**config.mk**
```make
export PLATFORM = ihp-sg13g2
export DESIGN_NAME = spi_master_sequencer
export DESIGN_NICKNAME = d
export VERILOG_FILES = /design/src/rtl/spi_seq_pkg.sv /design/src/rtl/rr_arbiter2.sv /design/src/rtl/spi_master_sequencer.sv
export SDC_FILE = /design/constraint.sdc
export NUM_CORES = 1
export LEC_CHECK = 0
export ABC_AREA = 1
export BUFFER_PORTS_ARGS = -buffer_cell sg13g2_buf_4
export CORE_ASPECT_RATIO = 0.6
export CORE_UTILIZATION = 45
export CTS_CLUSTER_SIZE = 8
export DETAILED_ROUTE_END_ITERATION = 12
export PLACE_DENSITY = 0.73
export SYNTH_ARGS = -nofsm -noshare
export SYNTH_HDL_FRONTEND = slang
export SYNTH_HIERARCHICAL = 1
export SYNTH_SLANG_ARGS = --single-unit
```
**constraint.sdc**
```tcl
create_clock -name sys_clk -period 1.8 [get_ports sys_clk]
set_clock_uncertainty 0.05 [all_clocks]
set_input_delay 0.18 -clock sys_clk [delete_from_list [all_inputs] [get_ports sys_clk]]
set_output_delay 0.18 -clock sys_clk [all_outputs]
set_load 0.1 [all_outputs]
```
**src/rtl/spi_seq_pkg.sv**
```systemverilog
// Shared types and constants for the SPI master sequencer and its round-robin arbiter.
package spi_seq_pkg;

    typedef enum logic [2:0] {
        ST_IDLE,
        ST_LOAD,
        ST_START,
        ST_WAIT_BUSY,
        ST_WAIT_IDLE,
        ST_DONE
    } seq_state_t;

    localparam int NUM_REQ    = 2;
    localparam int REQ_HOST   = 0;
    localparam int REQ_POLL   = 1;
    localparam int BUSY_GRACE = 4;

    function automatic logic [NUM_REQ-1:0] req_onehot(input logic idx);
        logic [NUM_REQ-1:0] v;
        v      = '0;
        v[idx] = 1'b1;
        return v;
    endfunction

endpackage

```
**src/rtl/rr_arbiter2.sv**
```systemverilog
// Two-way round-robin arbiter: combinational grant, registered last-grant pointer.
module rr_arbiter2
    import spi_seq_pkg::*;
(
    input  logic       clk,
    input  logic       rst_n,
    input  logic [1:0] req,
    input  logic       accept,
    output logic [1:0] grant,
    output logic       grant_idx
);

    logic last_q;

    always_comb begin
        grant_idx = 1'(REQ_HOST);
        grant     = '0;
        if (req[0] && req[1]) begin
            // Contention goes to whoever was not served last.
            grant_idx = ~last_q;
        end else if (req[1]) begin
            grant_idx = 1'(REQ_POLL);
        end
        if (|req) begin
            grant = req_onehot(grant_idx);
        end
    end

    // Pointer starts on the poll engine so the host path wins the first tie.
    always_ff @(posedge clk or negedge rst_n) begin
        if (!rst_n) begin
            last_q <= 1'(REQ_POLL);
        end else if (accept && (|req)) begin
            last_q <= grant_idx;
        end
    end

endmodule

```
**src/rtl/spi_master_sequencer.sv**
```systemverilog
// Arbitrates two transfer requesters onto one SPI master core and sequences
// load / start / completion handshakes with a watchdog timeout.
module spi_master_sequencer
    import spi_seq_pkg::*;
#(
    parameter int DATA_W = 16,
    parameter int LEN_W  = 5,
    parameter int CS_W   = 1,
    parameter int TMO_W  = 12
) (
    input  logic                sys_clk,
    input  logic                sys_rst_n,
    input  logic [1:0]          req_valid,
    output logic [1:0]          req_ready,
    input  logic [2*DATA_W-1:0] req_data,
    input  logic [2*LEN_W-1:0]  req_len,
    input  logic [2*CS_W-1:0]   req_cs,
    output logic [1:0]          rsp_valid,
    output logic [DATA_W-1:0]   rsp_data,
    output logic                rsp_tmo,
    output logic                m_start,
    output logic [DATA_W-1:0]   m_mosi,
    output logic [LEN_W-1:0]    m_len,
    output logic [CS_W-1:0]     m_cs,
    input  logic                m_writable,
    input  logic                m_idle,
    input  logic [DATA_W-1:0]   m_miso,
    output logic                busy
);

    localparam int              GW         = $clog2(BUSY_GRACE);
    localparam logic [GW-1:0]   GRACE_LAST = GW'(BUSY_GRACE - 1);
    localparam logic [TMO_W-1:0] TMO_MAX   = '1;

    seq_state_t       state, state_next;
    logic [1:0]       grant;
    logic             grant_idx;
    logic             take_grant;
    logic             owner_q;
    logic [TMO_W-1:0] tmo_cnt;
    logic [GW-1:0]    grace_cnt;
    logic             tmo_hit;
    logic             completed;

    assign take_grant = (state == ST_IDLE) && (|req_valid);
    assign tmo_hit    = (tmo_cnt == TMO_MAX);
    assign completed  = (state == ST_WAIT_IDLE) && m_idle;

    rr_arbiter2 u_arb (
        .clk       (sys_clk),
        .rst_n     (sys_rst_n),
        .req       (req_valid),
        .accept    (take_grant),
        .grant     (grant),
        .grant_idx (grant_idx)
    );

    // Accept strobe is only meaningful in IDLE and is held off while reset is applied.
    assign req_ready = (sys_rst_n && (state == ST_IDLE)) ? grant : 2'b00;

    always_comb begin
        state_next = state;
        case (state)
            ST_IDLE: begin
                if (|req_valid) state_next = ST_LOAD;
            end
            ST_LOAD: begin
                if (m_writable)   state_next = ST_START;
                else if (tmo_hit) state_next = ST_DONE;
            end
            ST_START: begin
                state_next = ST_WAIT_BUSY;
            end
            ST_WAIT_BUSY: begin
                // A core faster than our sampling never shows busy; fall through after the grace window.
                if (!m_idle || (grace_cnt == GRACE_LAST)) state_next = ST_WAIT_IDLE;
                else if (tmo_hit)                         state_next = ST_DONE;
            end
            ST_WAIT_IDLE: begin
                if (m_idle || tmo_hit) state_next = ST_DONE;
            end
            ST_DONE: begin
                state_next = ST_IDLE;
            end
            default: begin
                state_next = ST_IDLE;
            end
        endcase
    end

    always_ff @(posedge sys_clk or negedge sys_rst_n) begin
        if (!sys_rst_n) begin
            state     <= ST_IDLE;
            busy      <= 1'b0;
            owner_q   <= 1'b0;
            m_start   <= 1'b0;
            m_mosi    <= '0;
            m_len     <= '0;
            m_cs      <= '0;
            rsp_valid <= '0;
            rsp_data  <= '0;
            rsp_tmo   <= 1'b0;
            tmo_cnt   <= '0;
            grace_cnt <= '0;
        end else begin
            state   <= state_next;
            busy    <= (state_next != ST_IDLE);
            m_start <= (state == ST_START);

            // Granted fields are captured once; later req_* changes are ignored.
            if (take_grant) begin
                owner_q <= grant_idx;
                m_mosi  <= grant_idx ? req_data[2*DATA_W-1:DATA_W] : req_data[DATA_W-1:0];
                m_len   <= grant_idx ? req_len[2*LEN_W-1:LEN_W]    : req_len[LEN_W-1:0];
                m_cs    <= grant_idx ? req_cs[2*CS_W-1:CS_W]       : req_cs[CS_W-1:0];
            end

            if ((state == ST_IDLE) || (state == ST_START)) begin
                tmo_cnt <= '0;
            end else if (((state == ST_LOAD) || (state == ST_WAIT_BUSY) ||
                          (state == ST_WAIT_IDLE)) && !tmo_hit) begin
                tmo_cnt <= tmo_cnt + 1'b1;
            end

            if (state == ST_START) begin
                grace_cnt <= '0;
            end else if ((state == ST_WAIT_BUSY) && m_idle) begin
                grace_cnt <= grace_cnt + 1'b1;
            end

            // Response registers load on the edge entering DONE so they are visible during DONE.
            if ((state_next == ST_DONE) && (state != ST_DONE)) begin
                rsp_valid <= req_onehot(owner_q);
                rsp_tmo   <= !completed;
                rsp_data  <= completed ? m_miso : '0;
            end else begin
                rsp_valid <= '0;
                rsp_tmo   <= 1'b0;
            end
        end
    end

endmodule

```
# After elaboration in Yosys (flattened, before gate mapping)
# Cells that the tools add are included.
# classes
addsub	2
n_lt_le_gt_ge	4
eq_ne	8
muxes	24
bitwise_logic	1
n_reduce_logical	23
# ops
cell	count
two-way mux 16 bit	2
two-way mux 12 bit	2
two-way mux 3 bit	5
case mux 3 bit (5 select lines)	1
adder 12 x 1 -> 12 bit, second input constant	1
== test 12 bit, second input constant	1
logical AND 1 bit	10
two-way mux 2 bit	5
== test 3 x 2 -> 1 bit, second input constant	2
== test 3 bit, second input constant	2
two-way mux 1 bit	6
logical OR 1 bit	5
two-way mux 5 bit	1
< comparator 1 x 2 -> 1 bit, second input constant	2
nonzero test 2 bit	2
== test 3 x 1 -> 1 bit, second input constant	1
logical NOT 1 bit	3
logical NOT 3 bit	1
inequality test 3 bit, second input constant	1
nonzero test 3 bit	1
adder 2 x 1 -> 2 bit, second input constant	1
demux 1 bit (select 1 bit)	2
== test 2 bit, second input constant	1
>= comparator 1 bit, second input constant	2
other kinds (2)	2
# totals
regBits	62
in_bits	66
out_inout_bits	45
word_cells	75

# Logic depth before layout (Yosys ltp)
# logic_depth
word_depth	8
depth_mapped	11
ltp_nobuf	10

# Modules after synthesis
# Netlist, hierarchy kept.
# modules_own_cells
module	n_inst	cells_each	area_each_um2	seq_area_each_um2
spi_master_sequencer	1	319	5129.3	2988.3
rr_arbiter2	1	11	134.3	49.0

# Least setup slack after synthesis
# OpenSTA, ideal clock, no wires.
# synth_path
path_kind	register to output
from	register state[0]
to	output port req_ready[0]
arrival_ns	1.384
required_ns	1.570
setup_slack_ns	0.186
path_stages_with_launch	4
path_buffers	0
path_cell_list	dfrbpq_1 -> nor2_2 -> nand2_1 -> nor3_1
# synth_between
elab_chain_cells	3
# synth_rtl
element	line_no	text
from (decl)	spi_master_sequencer.sv:35	seq_state_t state, state_next;
from (signal assigned)	spi_master_sequencer.sv:106	state <= state_next;
logical NOT 3 bit	spi_master_sequencer.sv:59	assign req_ready = (sys_rst_n && (state == ST_IDLE)) ? grant : 2'b00;
logical AND 1 bit	spi_master_sequencer.sv:59	
two-way mux 2 bit	spi_master_sequencer.sv:59	
to (decl)	spi_master_sequencer.sv:14	output logic [1:0] req_ready,
# Every way passes these cells.

# Worst setup path in the final report
# layout_path
from	register state[0]
to	register m_mosi[5]
# layout_between
elab_chain_cells	2
# layout_rtl
element	line_no	text
logical NOT 3 bit	spi_master_sequencer.sv:45	assign take_grant = (state == ST_IDLE) && (|req_valid);
logical AND 1 bit	spi_master_sequencer.sv:45	
to (signal assigned)	spi_master_sequencer.sv:113	m_mosi <= grant_idx ? req_data[2*DATA_W-1:DATA_W] : req_data[DATA_W-1:0];
to (decl)	spi_master_sequencer.sv:22	output logic [DATA_W-1:0] m_mosi,
# Every way passes these cells.
# A chain may end at the register's enable or synchronous reset.

==> impl_metrics.csv <==
group,metric,value,unit
sta,min_period_over_period,83.0,%
die,pin_count,111,
sta,hold_viol,0,
die,initial_core_util,47.6,%
critical_path,critPathKind,"reg2reg",
yosys,yosys-top-cells-area,"dfrbpq_1, nand2_1, a21oi_1",
clock_tree,insertion_delay,0.29,ns
yosys,syn_area,5260,sq um
power,peakVddDrop,0.0338,V
sta,drv_fanout,1,
layout,fin_area,7810,sq um
yosys,syn_avg_cell_area,16.0,sq um
sta,layout_setup_ws,0.306,ns
critical_path,cp.arrival,1.60,ns
drt,wl_per_cell,23.9,um
global_routing,grt_max_degree,17,
clock_tree,clk_pin_slew,0.03,ns
hold_path,min_path_cells,3,
yosys,synth_seq_cells,62,
clock_tree,cts_setup_buffers,0,
layout,fin_nets,546,
global_routing,grt_pass1_wl,17900,um
clock_tree,clockBufferDepth,2,
global_routing,grt-ovfl-total,0,
sta,max_freq,669,MHz
clock_tree,cts_tree,"built",
clock_tree,clkSinkCount,62,
layout,drive_gt1_share,31.0,%
layout,post-route-util,70.7,%
yosys,ys.warnings.count,4,
die,dieArea,20700,sq um
status,violations,"max-fanout violations",
yosys,synth_xor_area_share,0.276,%
critical_path,setup.worst_path.start_class,"flop",
clock_tree,htree_levels,4,
drt,drt_wl_total,11500,um
drt,via_count,2553,
die,dieHeight,119,um
critical_path,cp_max_fo,8,
clock_tree,cts_hold_repair.buffers,5,
sta,worst_pin_slew,0.241,ns
sta,rsz0062_at_grt,"no",
sta,final-setup-viol-count,0,
clock_tree,numCtsBuffers,17,
layout,fillers,502,
drt,drc,0,
sta,fin_crit,1.49,ns
yosys,synth-simple-area-share,26.0,%
hold_path,hp-class,"in2reg",
die,core,11000,sq um
sta,slew_headroom,90.4,%
yosys,netlist.top_cell.by_area,"dfrbpq_1",
clock_tree,cts_resized,0,
yosys,ys_seq_area_share,57.7,%
yosys,synth_common_cells,"dfrbpq_1, nand2_1, nor2_1",
critical_path,required,1.91,ns
yosys,synthCells,330,
power,power.leakage,275,nW
place,hpwl,9230,um
status,status,"finished, violations left",
sta,fin_tns_setup,0,ns
yosys,synth-compound-area-share,11.2,%
yosys,synthFlopType,"dfrbpq_1",
layout,syn2layout_area_growth,48.3,%
place,place_worst_setup_slack,0.321,ns
yosys,synth_comb_area_leader,"simple AND/OR/NAND/NOR gates",
drt,antenna_left,0,
critical_path,rr_worst_depth,8,
global_routing,grt_pass1_vias,2843,
die,die_width,175,um
yosys,syn_nets,396,
global_routing,grt_usage,7.74,%
die,num_rows,21,
place,placedInstanceArea,6950,sq um
die,nWellTaps,0,
layout,num_antenna_cells,0,
critical_path,crit_path_end_kind,"flop",
place,port_buffers,110,
drt,dr.first_iter.drc_count,77,
global_routing,antenna_found_initial,0,
power,power,7.34,mW
place,gp_congestion,0.595,
job,max_cap_violations,0,
drt,vias_per_cell,5.32,
drt,firstDrtPassIters,4,
yosys,synth_cell_types,22,
sta,drv_slew,0,
clock_tree,cts_root_buffer,"buf_8",
yosys,yosysTopAreaCellShare,57.7,%
power,pwr_density_cell,940,nW/um^2
yosys,synth.mux.area_fraction,0,%
[cells by family after synthesis]
| group | Yosys count |
|---|---|
| AO/OA/AOI/OAI | 64 |
| AND/OR/NAND/NOR | 167 |
| flip-flops | 62 |
| XOR/XNOR | 1 |
| buffers and inverters | 36 |
[registers in the layout, indices dropped and copies added (netlist names)]
| signal | flops |
|---|---|
| busy | 1 |
| grace_cnt | 2 |
| m_cs | 1 |
| m_len | 5 |
| m_mosi | 16 |
| m_start | 1 |
| owner_q | 1 |
| rsp_data | 16 |
| rsp_tmo | 1 |
| rsp_valid | 2 |
| state | 3 |
| tmo_cnt | 12 |
| u_arb/last_q | 1 |
[cell type report]
| cell class | count | area [sq um] | area share, % |
|---|---|---|---|
| flip-flops and latches | 62 | 3040 | 38.9 |
| multi-input cells | 232 | 1970 | 25.3 |
| repair buffers | 144 | 1900 | 24.3 |
| clock buffers | 17 | 749 | 9.60 |
| inverters | 23 | 138 | 1.77 |
| clock inverters | 2 | 10.9 | 0.139 |
[per-stage QoR]
stage                     hold slack (ns)  instances
after floorplan                     0.190        330
after global placement              0.199        455
after detailed placement            0.201        455
after CTS                        0.000679        479
after global routing              0.00233        480
final                              0.0104        480
[cells in the final DEF, fill, tap and decap left out]
| master | netlist | routed |
|---|---|---|
| buf_4 | 0 | 110 |
| inv_4 | 2 | 2 |
| nor2_2 | 6 | 6 |
| nand2_2 | 12 | 12 |
| buf_1 | 9 | 27 |
| buf_16 | 0 | 16 |
| nand3_1 | 4 | 4 |
| nand4_1 | 1 | 1 |
| nor3_1 | 10 | 10 |
| a21o_1 | 2 | 2 |
| buf_2 | 3 | 1 |
| nor2_1 | 39 | 39 |
| a21oi_1 | 35 | 35 |
| buf_8 | 1 | 1 |
| inv_1 | 20 | 22 |
| nand2b_1 | 25 | 25 |
| nor2b_1 | 6 | 6 |
| and2_1 | 1 | 1 |
| xnor2_1 | 1 | 1 |
| inv_2 | 1 | 1 |
| o21ai_1 | 27 | 27 |
| nand2_1 | 62 | 62 |
| dlygate4sd3_1 | 0 | 6 |
| and3_1 | 1 | 1 |
| dfrbpq_1 | 62 | 62 |
[final timing paths]
path | from | to | slack (ns)
max | state[0] | m_mosi[5] | 0.31
min | m_miso[3] | rsp_data[3] | 0.01
max reg2reg | state[0] | m_mosi[5] | 0.31
min reg2reg | owner_q | rsp_valid[0] | 0.21
max in group asynchronous | sys_rst_n | tmo_cnt[9] | 0.92
min in group asynchronous | sys_rst_n | m_mosi[11] | 0.04
[layer usage]
metal | part of all wire, % | routed length (um) | global-route usage (%) | vias to the layer above
Metal1 | - | - | - | 1400
Metal2 | 49 | 5570 | 16.6 | 1137
Metal3 | 51 | 5840 | 14.5 | 16
Metal4 | 0.47 | 54 | 0 | 0
Metal5 | 0 | 0 | 0 | -
[worst max-delay path, cell delays in order, from the launching register on]
cell	delay, ns
dfrbpq_1	0.21
nor2_2	0.09
nand2_1	0.10
nor2_1	0.22
buf_1	0.20
buf_1	0.18
buf_1	0.18
nor2_1	0.06
a21oi_1	0.07
[where the power goes]
group,switching (mW),internal [mW]
Combinational,2.01,0.762
Clock,0.480,1.33
Sequential,0.204,2.55
No activity file was read; power rests on OpenSTA's default activity.
